**src/rtl/add_pipe_core.sv**
```systemverilog
// add_pipe_core
//   Handshaked unsigned adder with a 2-entry result FIFO and a running count
//   of delivered results.
//
// Parameters
//   DATA_WIDTH  operand width (>= 1)
//   CNT_WIDTH   width of the delivered-result counter
//
// Ports
//   clock       rising-edge clock
//   reset       asynchronous, active-high; clears all state
//   in_valid    operand pair on in_a/in_b is valid
//   in_ready    block can accept a pair (buffer not full)
//   in_a, in_b  unsigned operands
//   out_valid   out_sum holds a result (buffer not empty)
//   out_ready   consumer takes out_sum this cycle
//   out_sum     carry-extended sum at the head of the buffer
//   done_count  results delivered since reset, wraps silently
module add_pipe_core #(
    parameter int unsigned DATA_WIDTH = 8,
    parameter int unsigned CNT_WIDTH  = 16
) (
    input  logic                  clock,
    input  logic                  reset,
    input  logic                  in_valid,
    output logic                  in_ready,
    input  logic [DATA_WIDTH-1:0] in_a,
    input  logic [DATA_WIDTH-1:0] in_b,
    output logic                  out_valid,
    input  logic                  out_ready,
    output logic [DATA_WIDTH:0]   out_sum,
    output logic [CNT_WIDTH-1:0]  done_count
);

    logic [DATA_WIDTH:0]  mem_q [2];
    logic [DATA_WIDTH:0]  mem_d [2];
    logic                 rd_ptr_q, rd_ptr_d;
    logic                 wr_ptr_q, wr_ptr_d;
    logic [1:0]           occ_q, occ_d;
    logic [CNT_WIDTH-1:0] cnt_q, cnt_d;
    logic                 push, pop;

    // Handshake outputs depend only on registered occupancy, so there is
    // no combinational path from out_ready to in_ready.
    assign in_ready   = (occ_q != 2'd2);
    assign out_valid  = (occ_q != 2'd0);
    assign out_sum    = mem_q[rd_ptr_q];
    assign done_count = cnt_q;

    always_comb begin
        mem_d[0] = mem_q[0];
        mem_d[1] = mem_q[1];
        rd_ptr_d = rd_ptr_q;
        wr_ptr_d = wr_ptr_q;
        occ_d    = occ_q;
        cnt_d    = cnt_q;

        push = in_valid && in_ready;
        pop  = out_valid && out_ready;

        if (push) begin
            mem_d[wr_ptr_q] = {1'b0, in_a} + {1'b0, in_b};
            wr_ptr_d        = ~wr_ptr_q;
        end
        if (pop) begin
            rd_ptr_d = ~rd_ptr_q;
            cnt_d    = cnt_q + {{(CNT_WIDTH-1){1'b0}}, 1'b1};
        end

        case ({push, pop})
            2'b10:   occ_d = occ_q + 2'd1;
            2'b01:   occ_d = occ_q - 2'd1;
            default: occ_d = occ_q;
        endcase
    end

    always_ff @(posedge clock or posedge reset) begin
        if (reset) begin
            for (int unsigned i = 0; i < 2; i++) begin
                mem_q[i] <= '0;
            end
            rd_ptr_q <= 1'b0;
            wr_ptr_q <= 1'b0;
            occ_q    <= '0;
            cnt_q    <= '0;
        end else begin
            for (int unsigned i = 0; i < 2; i++) begin
                mem_q[i] <= mem_d[i];
            end
            rd_ptr_q <= rd_ptr_d;
            wr_ptr_q <= wr_ptr_d;
            occ_q    <= occ_d;
            cnt_q    <= cnt_d;
        end
    end

endmodule

```
**config.mk**
```make
export PLATFORM = asap7
export DESIGN_NAME = add_pipe_core
export DESIGN_NICKNAME = d
export VERILOG_FILES = /design/src/rtl/add_pipe_core.sv
export SDC_FILE = /design/constraint.sdc
export NUM_CORES = 1
export LEC_CHECK = 0
export BUFFER_PORTS_ARGS = -buffer_cell BUFx2_ASAP7_75t_R
export CAP_MARGIN = 40
export CORE_AREA = 1 1 8.9 9.1
export CORNER = BC
export CTS_BUF_LIST = BUFx2_ASAP7_75t_R
export DETAILED_ROUTE_END_ITERATION = 8
export DIE_AREA = 0 0 9.9 10.1
export PLACE_DENSITY = 0.9
export SLEW_MARGIN = 10
export SYNTH_ARGS = -nofsm -noshare
export SYNTH_HDL_FRONTEND = slang
export SYNTH_SLANG_ARGS = --single-unit
export TNS_END_PERCENT = 1
```
**constraint.sdc**
```tcl
# times in ps, capacitances in fF
create_clock -name clock -period 245 [get_ports clock]
set_input_delay 12.25 -clock clock [delete_from_list [all_inputs] [get_ports clock]]
set_output_delay 12.25 -clock clock [all_outputs]
set_load 10 [all_outputs]
```
==> qor.yml <==
timing:
  max-slew-margin-rel_pct: 73.0
  tightestPinTransition_ps: 86.3
  finClkSkew_ps: 3.47
  fin_crit_sh_pct: 91.8
  hold_violations: 0
  setup_slack_ps: 20.0
  tns_ps: 0
  rsz0062_at_grt: "false"
  drv_slew: 0
  fmax_ghz: 4.45
  finalCriticalPeriod_ps: 225
  finalSetupViolCount: 0
clock_network:
  cts_setup_buffers: 0
  path_clk_slew_ps: 26
  cts_tree: "built"
  cts_max_level: 2
  cts_max_path_buffers: 2
  cts_made_buffers: 5
  clock-root-buffer: "BUFx2"
  post_cts_resized: 0
  clk_latency_ps: 39
  cts.sinks: 38
critical_path:
  reg2reg_from: "done_count[2]$_DFFE_PP0P_"
  cp.required_ps: 270
  rrSetupSlack_ps: 20
  r2r-end: "done_count[13]$_DFFE_PP0P_"
  start_kind: "flip-flop"
  worstPathMaxFanout: 6
  rr_worst_depth: 5
  crit_path_end_kind: "flip-flop"
  cp.arrival_ps: 250
  critPathKind: "reg2reg"
synthesis:
  async_reset_ff_share_pct: 100
  netlist_area_sq_um: 34.9
  ys_seq_area_share_pct: 41.3
  syn-mean-instance-area_sq_um: 0.145
  ys_types: 33
  syn_inst: 240
  yosys_most_used_dff: "DFFASRHQNx1"
  synth_seq_cells: 38
  yosysWarnings: 1
global_routing:
  use_m2_pct: 14.3
  use_m4_pct: 2.60
  grt_usage_pct: 7.21
  grt_pass1_wl_um: 938
  overflow: 0
  grt_max_degree: 39
  top_usage_layer: "M3"
  grt_pass1_vias: 2276
  grt_use_m3_pct: 15.0
cells_and_area:
  layout_common_cells: "BUFx2, DFFASRHQNx1, TIEHIx1"
  area_delta_synth_final_pct: 20.8
  final_common_cell: "BUFx2"
  nets: 351
  drive_gt1_share_pct: 42.3
  fillCellCount: 325
  antenna_cells: 0
drt:
  wl_m4_um: 55
  initialDrtViolationCount: 34
  via_per_inst: 5.96
  drc: 0
  wl_m3_um: 286
  final_antenna_net_count: 0
  wl_per_cell_um: 1.43
  drt_pass1_iterations: 4
  vias: 2320
  wirelength_m2_um: 187
  routed_wl_um: 558
hold_path:
  worst_hold_path.endpoint: "mem_q[17]$_DFFE_PP0P_"
  min_path_type: "in2reg"
  worstHoldStart: "in_b[6]"
  whs_path_depth: 3
place:
  io_buffers: 46
  pre_cts_ws_ps: 26.6
  finalWeightedCongestion: 0.573
  dp_hpwl_um: 456
pwr:
  p_per_area_mw_per_mm2: 35200
  leakage_uw: 0.0214
  power_uw: 1480
  peakVddDrop_v: 0.00676
die:
  dieArea_sq_um: 100
  die-height_um: 10.1
  core_sq_um: 61.3
  die-width_um: 9.90
  floorplan.initialDensity_pct: 56.9
  ios: 47
  rows: 29
outcome:
  outcome: "finished, final reports clean"
run:
  cap_violations: 0
## power breakdown
| group | leakage [uW] | switching, uW | total (uW) | internal, uW |
|---|---|---|---|---|
| clock network | 0.000332 | 77.8 | 110 | 32.6 |
| logic | 0.0165 | 539 | 911 | 372 |
| registers | 0.00452 | 83.5 | 461 | 377 |
## critical path, stage by stage (launching register included)
cell         delay, ps
DFFASRHQNx1         50
OR2x2               20
OR5x1               44
OR5x1               52
OR4x1               34
XNOR2x1             10
## synthesized netlist by cell type, drive strengths merged (8+ instances only)
master | count | area share [%]
DFFASRHQN | 38 | 41
INV | 37 | 4.6
XNOR2 | 23 | 11
NAND2 | 18 | 4.5
OA21 | 18 | 5.3
AND2 | 13 | 3.4
AO21 | 12 | 3.0
OR2 | 10 | 2.5
NOR2 | 8 | 2.0
## worst max-delay path by stage
stage                                          from                    endpoint  slack [ps]  cells past startpoint
final                     done_count[2]$_DFFE_PP0P_  done_count[13]$_DFFE_PP0P_          20                      5
after CTS                 done_count[2]$_DFFE_PP0P_  done_count[13]$_DFFE_PP0P_          21                      5
after global placement    done_count[2]$_DFFE_PP0P_  done_count[13]$_DFFE_PP0P_          31                      5
after floorplan                occ_q[0]$_DFFE_PP0P_  done_count[13]$_DFFE_PP0P_          22                      6
after global routing      done_count[2]$_DFFE_PP0P_  done_count[13]$_DFFE_PP0P_          15                      5
after detailed placement  done_count[2]$_DFFE_PP0P_  done_count[13]$_DFFE_PP0P_          27                      5
## layout make-up
class | instances | area, sq um | area share, %
clock inverter | 3 | 0.190 | 0.450
tie | 38 | 1.66 | 3.94
timing repair buffer | 53 | 3.92 | 9.30
multi-input combinational | 157 | 18.3 | 43.4
clock buffer | 5 | 0.365 | 0.865
inverter | 37 | 1.62 | 3.84
sequential | 38 | 14.4 | 34.2
tap | 58 | 1.69 | 4.01
## per-stage QoR
stage / area, sq um / util, % / hold slack, ps / instances
final: 42.2 / 68.8 / 7.30 / 389
after global routing: 42.2 / 68.8 / 5.17 / 389
after CTS: 42.2 / 68.8 / 5.95 / 389
after detailed placement: 41.4 / 67.5 / 39.6 / 378
after global placement: 41.4 / 67.5 / 38.8 / 378
after floorplan: 36.5 / - / 24.3 / 277
## per-layer routing
metal  share of wire (%)  vias to the layer above
M7                     0                        -
M6                     0                        0
M5                   5.2                        0
M4                   9.9                       28
M3                    51                      134
M2                    34                     1236
M1                     -                      922
## flip-flops by register name (all words and copies together), names as in the netlist
signal and flops:
occ_q 2, done_count 16, rd_ptr_q 1, mem_q 18
wr_ptr_q 1
## logic make-up (layout without fill, tap and decap cells)
family | after synthesis | in the layout | share of synthesized area, %
other cells | 1 | 38 | 0.125
xor+xnor | 27 | 27 | 12.5
compound gates | 61 | 61 | 21.1
fa+ha+maj | 3 | 3 | 1.34
simple gates | 66 | 66 | 17.5
buf+inv | 44 | 98 | 6.14
flops | 38 | 38 | 41.3
## repair_timing
item,CTS,global route
hold buffers,3,0
setup endpoints to repair,0,0
hold endpoints to repair,28,0
(Power assumes the default switching activity.)
